$ cat src/rtl/seg_pkg.sv
// Shared types and the hex-to-segment table for the 4-digit seven-segment scanner.
package seg_pkg;

    typedef enum logic {
        SHOW = 1'b0,
        GAP  = 1'b1
    } scan_state_t;

    // Word latched by number_vld and later shown for a whole frame.
    typedef struct packed {
        logic [15:0] number;
        logic [3:0]  dot;
        logic        lz_en;
    } disp_word_t;

    // Segment order g..a (bit6..bit0); entry 15 first so HEX7_TABLE[n] decodes nibble n.
    localparam logic [15:0][6:0] HEX7_TABLE = {
        7'h71, 7'h79, 7'h5E, 7'h39, 7'h7C, 7'h77, 7'h6F, 7'h7F,
        7'h07, 7'h7D, 7'h6D, 7'h66, 7'h4F, 7'h5B, 7'h06, 7'h3F
    };

endpackage

$ cat src/rtl/hex7_dec.sv
// Combinational nibble to seven-segment decode (active-high, a=bit0 .. g=bit6).
module hex7_dec
    import seg_pkg::*;
(
    input  logic [3:0] nibble,
    output logic [6:0] segs
);

    assign segs = HEX7_TABLE[nibble];

endmodule

$ cat src/rtl/seg7_scan4.sv
// Four-digit multiplexed seven-segment driver with blanking gaps, leading-zero
// suppression and frame-aligned (tear-free) display updates.
module seg7_scan4 #(
    parameter int PRESCALE     = 12500,
    parameter int BLANK_CYCLES = 64,
    parameter int ACTIVE_LOW   = 1
) (
    input  logic        clk,
    input  logic        rst,
    input  logic [15:0] number,
    input  logic [3:0]  dot,
    input  logic        number_vld,
    input  logic        lz_en,
    output logic [3:0]  sel,
    output logic [7:0]  seg,
    output logic        frame_done
);
    import seg_pkg::*;

    localparam logic        POL        = (ACTIVE_LOW != 0);
    localparam logic [15:0] PRESC_LAST = 16'(PRESCALE - 1);
    localparam logic [7:0]  GAP_LAST   = 8'(BLANK_CYCLES - 1);

    scan_state_t state_reg, state_next;
    logic [1:0]  idx_reg, idx_next;
    logic [15:0] presc_reg, presc_next;
    logic [7:0]  gap_reg, gap_next;
    disp_word_t  shadow_reg, shadow_next;
    disp_word_t  pending_reg, pending_next;
    logic        pend_flag_reg, pend_flag_next;
    logic [3:0]  sel_reg;
    logic [7:0]  seg_reg;
    logic        frame_done_reg;

    disp_word_t  incoming;
    logic        boundary;

    assign incoming = {number, dot, lz_en};
    assign boundary = (state_reg == GAP) && (gap_reg == GAP_LAST) && (idx_reg == 2'd3);

    always_comb begin
        state_next     = state_reg;
        idx_next       = idx_reg;
        presc_next     = presc_reg;
        gap_next       = gap_reg;
        shadow_next    = shadow_reg;
        pending_next   = pending_reg;
        pend_flag_next = pend_flag_reg;

        case (state_reg)
            SHOW: begin
                if (presc_reg == PRESC_LAST) begin
                    state_next = GAP;
                    gap_next   = '0;
                end else begin
                    presc_next = presc_reg + 16'd1;
                end
            end
            default: begin
                if (gap_reg == GAP_LAST) begin
                    state_next = SHOW;
                    idx_next   = idx_reg + 2'd1;
                    presc_next = '0;
                end else begin
                    gap_next = gap_reg + 8'd1;
                end
            end
        endcase

        if (number_vld) begin
            pending_next   = incoming;
            pend_flag_next = 1'b1;
        end

        // A load arriving on the boundary edge itself bypasses the pending stage.
        if (boundary) begin
            if (number_vld) begin
                shadow_next = incoming;
            end else if (pend_flag_reg) begin
                shadow_next = pending_reg;
            end
            pend_flag_next = 1'b0;
        end
    end

    // Per-digit leading-zero blank flags, evaluated on the word about to be shown.
    logic [3:0] blank_vec;
    assign blank_vec[0] = 1'b0;
    generate
        for (genvar gi = 1; gi < 4; gi++) begin : g_blank
            assign blank_vec[gi] = shadow_next.lz_en && (shadow_next.number[15:4*gi] == '0);
        end
    endgenerate

    logic [3:0] cur_nibble;
    logic [6:0] dec_segs;
    logic [3:0] sel_log;
    logic [7:0] seg_log;

    assign cur_nibble = shadow_next.number[{idx_next, 2'b00} +: 4];

    hex7_dec u_dec (
        .nibble (cur_nibble),
        .segs   (dec_segs)
    );

    always_comb begin
        sel_log = '0;
        seg_log = '0;
        if (state_next == SHOW) begin
            sel_log[idx_next] = 1'b1;
            seg_log = {shadow_next.dot[idx_next], blank_vec[idx_next] ? 7'd0 : dec_segs};
        end
    end

    always_ff @(posedge clk) begin
        if (rst) begin
            state_reg      <= GAP;
            idx_reg        <= 2'd3;
            presc_reg      <= '0;
            gap_reg        <= '0;
            shadow_reg     <= '0;
            pending_reg    <= '0;
            pend_flag_reg  <= 1'b0;
            sel_reg        <= {4{POL}};
            seg_reg        <= {8{POL}};
            frame_done_reg <= 1'b0;
        end else begin
            state_reg      <= state_next;
            idx_reg        <= idx_next;
            presc_reg      <= presc_next;
            gap_reg        <= gap_next;
            shadow_reg     <= shadow_next;
            pending_reg    <= pending_next;
            pend_flag_reg  <= pend_flag_next;
            sel_reg        <= sel_log ^ {4{POL}};
            seg_reg        <= seg_log ^ {8{POL}};
            frame_done_reg <= boundary;
        end
    end

    assign sel        = sel_reg;
    assign seg        = seg_reg;
    assign frame_done = frame_done_reg;

endmodule

$ cat config.mk
export PLATFORM = ihp-sg13g2
export DESIGN_NAME = seg7_scan4
export DESIGN_NICKNAME = d
export VERILOG_FILES = /design/src/rtl/seg_pkg.sv /design/src/rtl/hex7_dec.sv /design/src/rtl/seg7_scan4.sv
export SDC_FILE = /design/constraint.sdc
export NUM_CORES = 1
export LEC_CHECK = 0
export BUFFER_PORTS_ARGS = -buffer_cell sg13g2_buf_2
export CAP_MARGIN = 10
export CELL_PAD_IN_SITES_DETAIL_PLACEMENT = 0
export CELL_PAD_IN_SITES_GLOBAL_PLACEMENT = 1
export CORE_ASPECT_RATIO = 1.25
export CORE_MARGIN = 20
export CORE_UTILIZATION = 48
export DETAILED_ROUTE_END_ITERATION = 16
export PLACE_DENSITY_LB_ADDON = 0.25
export SYNTH_ARGS = -nofsm -noshare
export SYNTH_HDL_FRONTEND = slang
export SYNTH_SLANG_ARGS = --single-unit
$ cat constraint.sdc
create_clock -name clk -period 2.2 [get_ports clk]
set_clock_uncertainty 0.1 [all_clocks]
set_input_delay 0.22 -clock clk [delete_from_list [all_inputs] [get_ports clk]]
set_output_delay 0.22 -clock clk [all_outputs]
set_load 0.03 [all_outputs]
==> results.md, run 1 <==
* Clk buf depth at 2
* Die area at 29690 µm²
* Seq/Total Area, Yosys at 0.4853
* Min Hold Slack at 0.02157 ns
* Top-count cell post-synth: dfrbpq_1
* VDD IR-drop max at 24270 µV
* Syn Inst Count at 517
* Post-CTS sizing at 0
* # placed instances at 632
* Mean routed wirelength per cell at 22.06 µm
* Max cap viols at 0
* Total power at 3.746 mW
* Reg clk slew, reported paths at 0.03 ns
* Setup crit start: state_reg$_SDFF_PP1_
* Initial Utilization at 0.4960
* Endpoints failing hold at 0
* Hpwl dp at 11620 µm
* Synthesis-to-layout area growth at 20.18%
* Drt via density at 5.611
* Ys flop type: dfrbpq_1
* Pins over their fanout limit at 1
* Boundary pin count at 37
* Slew Limit Fails at 0
* Min-delay worst type: in2reg
* Crit path cell chain: nor2b_2 > nand4_1 > buf_2 > buf_1 > buf_1 > mux2_1 > a221oi_1 > a21oi_1 > inv_2 > nor2_1 > a22oi_1 > o21ai_1
* Relative slew slack at 0.8603
* Worst path depth at 12
* Routed vias at 3765
* Die width at 158.2 µm
* Data required time of the critical path at 2.27 ns
* First-pass GRT wire length at 23700 µm
* RSZ-0062 raised after global routing: false
* Yosys cell types at 39
* Mapped Area at 8379 µm²
* H-tree levels at 4
* Number of synthesized register bits at 83
* FP Rows at 38
* CTS tree: built
* Die height at 187.7 µm
* CP endpoint: seg[6]$_SDFF_PP1_
* 1st-iter DRT viols at 173
* Yosys warns at 1
* Root Driver: buf_8
* Num CTS Buffers at 17
* Initial DRT Pass Iterations at 4
* Synth cell count leaders: 83 x dfrbpq_1, 70 x nor2_1, 53 x nand2_1
* Fraction of layout cells with a size suffix above 1 at 0.1028
* Setup CP Type: reg2reg
* Worst Path Buf+Inv at 4
* FF-to-FF path depth at 12
* Number of global-route vias before repair at 3770
* N_taps at 0
* Final nets at 684
* Gr usage total at 0.06989
* Setup crit end kind: register
* Arrival @ worst endpoint at 2.11 ns
* Antenna Nets Post-Route at 0
* Avg Cell Area, Syn at 16.21 µm²
* Fin util at 0.5961
* Reg-to-reg slack, setup at 0.15 ns
* Antenna violations before repair at 0
* R2R Path End: seg[6]$_SDFF_PP1_
* Post-synth top area cell: dfrbpq_1
* CP Launch Type: register
* Drt drc at 0
* Slowest stage delay, CP at 0.23 ns
* Max Freq at 488.4 MHz
* Status: complete, but fails checks
* Placeable Area at 16890 µm²
* Congestion Overflow GR at 0
* Cell family with most CP delay: buffers and inverters
* Largest net degree at the start of global routing at 17
* Clock Latency Late Sink at 0.30 ns
* Main area contributors after synthesis: dfrbpq_1 49%, nor2_1 6.1%, nand2_1 4.6%
* Failing checks: max-fanout violations
* Fin cells at 671
* Pin slew with the least headroom to its limit at 0.3502 ns
* N_diodes at 0
* Wirelength, routed at 14810 µm
* Synth top area share at 0.4853
* GP Congestion at 0.4714
* Count of buffers from port buffering at 36
* Most used cell, CP: buf_1
* # setup viols final at 0
* Reg-to-reg startpoint: state_reg$_SDFF_PP1_
* Clock sink total at 83
* Critical path's slowest cell: dfrbpq_1
* Worst-path fanout max at 7
* Fin crit period at 2.047 ns
* Crit share post-route at 0.9307
* Pleak at 473.1 nW
* PD cells at 372.0 nW/µm²
* Setup_tns at 0 ns
[kinds of logic (layout without fill, tap and decap cells)]
group,count (synthesis),in the layout,share of synthesized area
mux,20,20,0.04807
flops,83,83,0.4853
other cells,1,83,0.0008662
buf+inv,57,129,0.06453
xor+xnor,21,21,0.03638
compound gates,76,76,0.09178
simple gates,259,259,0.2731
[stage by stage]
stage,area [µm²],setup WS (ns)
after floorplan,8974,0.3796
after global placement,9128,0.2423
after detailed placement,9128,0.1353
after CTS,10050,0.1093
after global routing,10070,0.04907
final,10070,0.1525
[per-layer routing]
layer / up-vias / routed length (µm) / track usage
Metal1: 2048 / - / -
Metal2: 1635 / 8332 / 0.1824
Metal3: 82 / 5920 / 0.1041
Metal4: 0 / 553 / 0
Metal5: - / 0 / 0
[cell type report]
class,count,area (µm²)
clock inverter,13,70.76
fill,928,6822
tie,83,602.4
sequential,83,4066
clock buffer,17,749.3
timing repair buffer,83,727.6
multi-input combinational,376,3765
inverter,16,88.91
[how the worst min path moves through the flow]
stage / cells after the start / slack [ns] / from / to
2_1_floorplan: 2 / 0.18 / pending_reg[1]$_SDFFE_PP0P_ / pending_reg[1]$_SDFFE_PP0P_
3_3_place_gp: 2 / 0.20 / pending_reg[1]$_SDFFE_PP0P_ / pending_reg[1]$_SDFFE_PP0P_
3_5_place_dp: 2 / 0.20 / pending_reg[19]$_SDFFE_PP0P_ / pending_reg[19]$_SDFFE_PP0P_
4_1_cts: 3 / 0.004 / number[1] / pending_reg[6]$_SDFFE_PP0P_
5_1_grt: 3 / 0.003 / number[1] / pending_reg[6]$_SDFFE_PP0P_
6_report: 3 / 0.02 / number[1] / pending_reg[6]$_SDFFE_PP0P_
[worst register-to-register path: cells and delay by family, from the launching register on]
family,cells,stage delay (ns)
AOI/OAI and AO/OA,4,0.49
buffers and inverters,4,0.52
DFF,1,0.23
muxes,1,0.16
and+or+nand+nor,3,0.42
[power by group]
| part | total, mW | switching (mW) | internal, mW |
|---|---|---|---|
| clock network | 1.59 | 0.490 | 1.10 |
| logic | 0.109 | 0.0661 | 0.0427 |
| registers | 2.04 | 0.00950 | 2.03 |
| total | 3.75 | 0.565 | 3.18 |
[placed cells by master (no fill, tap or decap), types with 7 or more instances in the layout]
cell	netlist	routed
a221oi_1	8	8
xor2_1	13	13
mux2_1	18	18
dfrbpq_1	83	83
buf_2	10	39
and4_1	7	7
a22oi_1	8	8
nand4_1	27	27
nor2_1	70	70
o21ai_1	24	24
nand3_1	12	12
a21oi_1	31	31
buf_1	21	38
xnor2_1	8	8
and2_1	28	28
buf_16	0	16
nand2b_1	8	8
inv_1	15	28
tiehi	1	83
nand2_1	53	53
nor3_1	21	21
[what timing repair did]
action | 4_1_cts | 5_1_grt
endpoints found under the setup margin | 0 | 5
hold buffers | 6 | 0
setup buffers | 0 | 3
endpoints found under the hold margin | 6 | 0
No activity file was read; power rests on OpenSTA's default activity.
==> inputs of run 2 (changes only) <==
ABC_AREA = 1   (was unset)
CORE_UTILIZATION = 47   (was 48)
HOLD_SLACK_MARGIN = 0.05   (was unset)
==> results.md, run 2 <==
* Boundary pin count at 37 (unchanged)
* CTS tree: built
* Endpoints failing hold at 0 (unchanged)
* Placeable Area at 16040 µm² (-5.0%)
* Pins over their fanout limit at 1 (unchanged)
* # setup viols final at 0 (unchanged)
* Min-delay worst type: in2reg
* Final nets at 732 (+7.0%)
* Count of buffers from port buffering at 36 (unchanged)
* Die width at 155.3 µm (-1.8%)
* Antenna Nets Post-Route at 0 (unchanged)
* Reg clk slew, reported paths at 0.03 ns (about the same)
* Mean routed wirelength per cell at 20.08 µm (-9.0%)
* Synthesis-to-layout area growth at 26.45%
* Slew Limit Fails at 0 (unchanged)
* Crit share post-route at 0.8885 (-0.04219)
* Yosys warns at 1 (unchanged)
* Largest family of logic cells by synthesized area: simple AND/OR/NAND/NOR gates
* Num CTS Buffers at 17 (unchanged)
* FF-to-FF path depth at 14 (+2)
* Worst-path fanout max at 6 (-1)
* Initial Utilization at 0.4865 (-0.009539)
* Area after DPL at 8822 µm² (-3.4%)
* Setup crit end kind: register
* Initial DRT Pass Iterations at 4 (unchanged)
* Fraction of layout cells with a size suffix above 1 at 0.1210 (+0.01817)
* Fin area at 9870 µm² (-2.0%)
* H-tree levels at 4 (unchanged)
* Metal2 WL at 8706 µm (+4.5%)
* Simple-Gate Fraction of Synth Area at 0.3336 (+0.06051)
* Clk buf depth at 2 (unchanged)
* Mux contribution to synthesized area at 0 (-0.04807)
* WL Metal4 at 367 µm (-34%)
* Pin slew with the least headroom to its limit at 0.3379 ns (-0.01229 ns)
* Max Freq at 511.6 MHz (+4.7%)
* Max layer used: Metal4
* Avg Cell Area, Syn at 14.35 µm² (-11%)
* Relative slew slack at 0.8652 (+0.004903)
* Clock sink total at 83 (unchanged)
* Setup CP Type: reg2reg
* Die height at 184.1 µm (-1.9%)
* Internal power at 3.189 mW (+0.25%)
* Compound-Gate Fraction of Synth Area at 0.08945 (-0.002328)
* Fin crit period at 1.955 ns (-0.09281 ns)
* Synth cell count leaders: 127 x nand2_1, 83 x dfrbpq_1, 70 x nor2_1
* Seq/Total Area, Yosys at 0.5209 (+0.03565)
* Clock power frac at 0.423 (-0.003)
* Max cap viols at 0 (unchanged)
* Ys flop type: dfrbpq_1
* N_diodes at 0 (unchanged)
* Failing checks: max-fanout violations
* Pleak at 433.0 nW (-8.5%)
* Main area contributors after synthesis: dfrbpq_1 52%, nand2_1 12%, nor2_1 6.5%
* GP Congestion at 0.4734 (+0.42%)
* Commonest non-fill, non-tap cells in the layout: 127 x nand2_1, 83 x dfrbpq_1, 83 x tiehi, 70 x nor2_1, 59 x inv_1
* Yosys cell types at 28 (-28%)
* Antenna violations before repair at 0 (unchanged)
* CP Launch Type: register
* First-pass GRT wire length at 23630 µm (-0.27%)
* Number of synthesized register bits at 83 (unchanged)
* XOR/XNOR Fraction of Synth Area at 0 (-0.03638)
* Clock Latency Late Sink at 0.30 ns (about the same)
* Worst Hold Launch: lz_en
* Data required time of the critical path at 2.27 ns (about the same)
* Synth top area share at 0.5209 (+0.03565)
* Commonest non-fill, non-tap cell in the layout: nand2_1
* Setup_tns at 0 ns (unchanged)
* Congestion Overflow GR at 0 (unchanged)
* Reg-to-reg startpoint: gap_reg[3]$_SDFFE_PP0P_
* Wirelength, routed at 14440 µm (-2.5%)
* Top-count cell post-synth: nand2_1
* Number of global-route vias before repair at 3802 (+0.85%)
* Reg-to-reg slack, setup at 0.25 ns (+0.09 ns)
* Drt drc at 0 (unchanged)
* Mapped Area at 7806 µm² (-6.8%)
* R2R Path End: seg[1]$_SDFF_PP1_
* Status: complete, but fails checks
* Combinational Power Share at 0.034 (+0.005)
* 1st-iter DRT viols at 171 (-1.2%)
* Arrival @ worst endpoint at 2.02 ns (-0.09 ns)
* N_taps at 0 (unchanged)
* Die area at 28580 µm² (-3.7%)
* Routed Metal3 length at 5367 µm (-9.3%)
* Gr usage total at 0.07326 (+0.003371)
* Hpwl dp at 11480 µm (-1.2%)
* PD cells at 380.8 nW/µm² (+2.4%)
* RSZ-0062 raised after global routing: false
* Largest net degree at the start of global routing at 17 (unchanged)
* Drt via density at 5.142 (-8.4%)
* Syn Inst Count at 544 (+5.2%)
* NetSw at 0.5697 mW (+0.81%)
* Sequential power share at 0.543 (-0.002)
* Sw frac at 0.1516 (+0.0007132)
* Root Driver: buf_8
* Routed vias at 3697 (-1.8%)
* VDD IR-drop max at 19500 µV (-20%)
* Hold Path End: pending_reg[0]$_SDFFE_PP0P_
* Post-synth top area cell: dfrbpq_1
* Hold path cells at 3 (unchanged)
* FP Rows at 37 (-2.6%)
-- run 2: cells by family (layout without fill, tap and decap cells) --
group,count (synthesis),in the layout
other cells,1,83
flops,83,83
simple gates,319,319
compound gates,73,73
buf+inv,68,161
-- run 2: worst max-delay path by stage --
| stage | startpoint | end | slack, ns | cells past startpoint |
|---|---|---|---|---|
| floorplan | gap_reg[2]$_SDFFE_PP0P_ | seg[3]$_SDFF_PP1_ | 0.56 | 14 |
| global placement | gap_reg[3]$_SDFFE_PP0P_ | seg[5]$_SDFF_PP1_ | 0.25 | 14 |
| detailed placement | gap_reg[3]$_SDFFE_PP0P_ | seg[1]$_SDFF_PP1_ | 0.24 | 14 |
| CTS | gap_reg[3]$_SDFFE_PP0P_ | seg[1]$_SDFF_PP1_ | 0.22 | 14 |
| global route | gap_reg[3]$_SDFFE_PP0P_ | seg[1]$_SDFF_PP1_ | 0.03 | 14 |
| finish | gap_reg[3]$_SDFFE_PP0P_ | seg[1]$_SDFF_PP1_ | 0.25 | 14 |
-- run 2: power groups by stage --
stage | Combinational (mW) | Sequential, mW | Clock, mW
after global routing | 0.144 | 2.04 | 1.68
after detailed placement | 0.110 | 2.06 | 0
after global placement | 0.108 | 2.06 | 0
final | 0.127 | 2.04 | 1.59
after CTS | 0.125 | 2.04 | 1.62
after floorplan | 0.0704 | 2.05 | 0
-- run 2: metrics by stage --
stage	hold WS (ns)	worst slack [ns]	total power, mW	utilization	cells
after global placement	0.1747	0.2450	2.164	0.5498	675
after CTS	0.05487	0.2192	3.783	0.6152	719
after global routing	0.06698	0.02683	3.868	0.6152	719
after floorplan	0.1597	0.5598	2.125	-	626
after detailed placement	0.1843	0.2413	2.167	0.5498	675
final	0.06614	0.2453	3.759	0.6152	719
-- run 2: what timing repair did --
action | CTS | global route
hold endpoints to repair | 13 | 0
setup buffers | 0 | 0
gates resized for setup | 0 | 0
hold buffers | 14 | 0
-- run 2: layout make-up --
type	instances	area, µm²
clock buffers	17	749.3
flip-flops and latches	83	4066
tie cells	83	602.4
repair buffers	79	785.6
multi-input cells	392	3302
clock inverters	13	70.76
inverters	52	293.9
fillers	877	6174
-- run 2: critical path, stage by stage, from the launching register on --
cell      delay (ns)
dfrbpq_1        0.20
nand3_1         0.11
nor2_2          0.10
nand2_1         0.15
nand2_1         0.07
nand2_2         0.10
nor2_1          0.27
inv_1           0.15
a21oi_1         0.10
nor2_1          0.06
nand2_2         0.06
nand2_1         0.08
nand2_1         0.09
nand2b_1        0.09
nand3_1         0.07
-- run 2: per-layer routing --
layer | GRT usage | vias up
Metal4 | 0.003227 | 0
Metal2 | 0.2072 | 1569
Metal1 | - | 2072
Metal3 | 0.09677 | 56
Metal5 | 0 | -
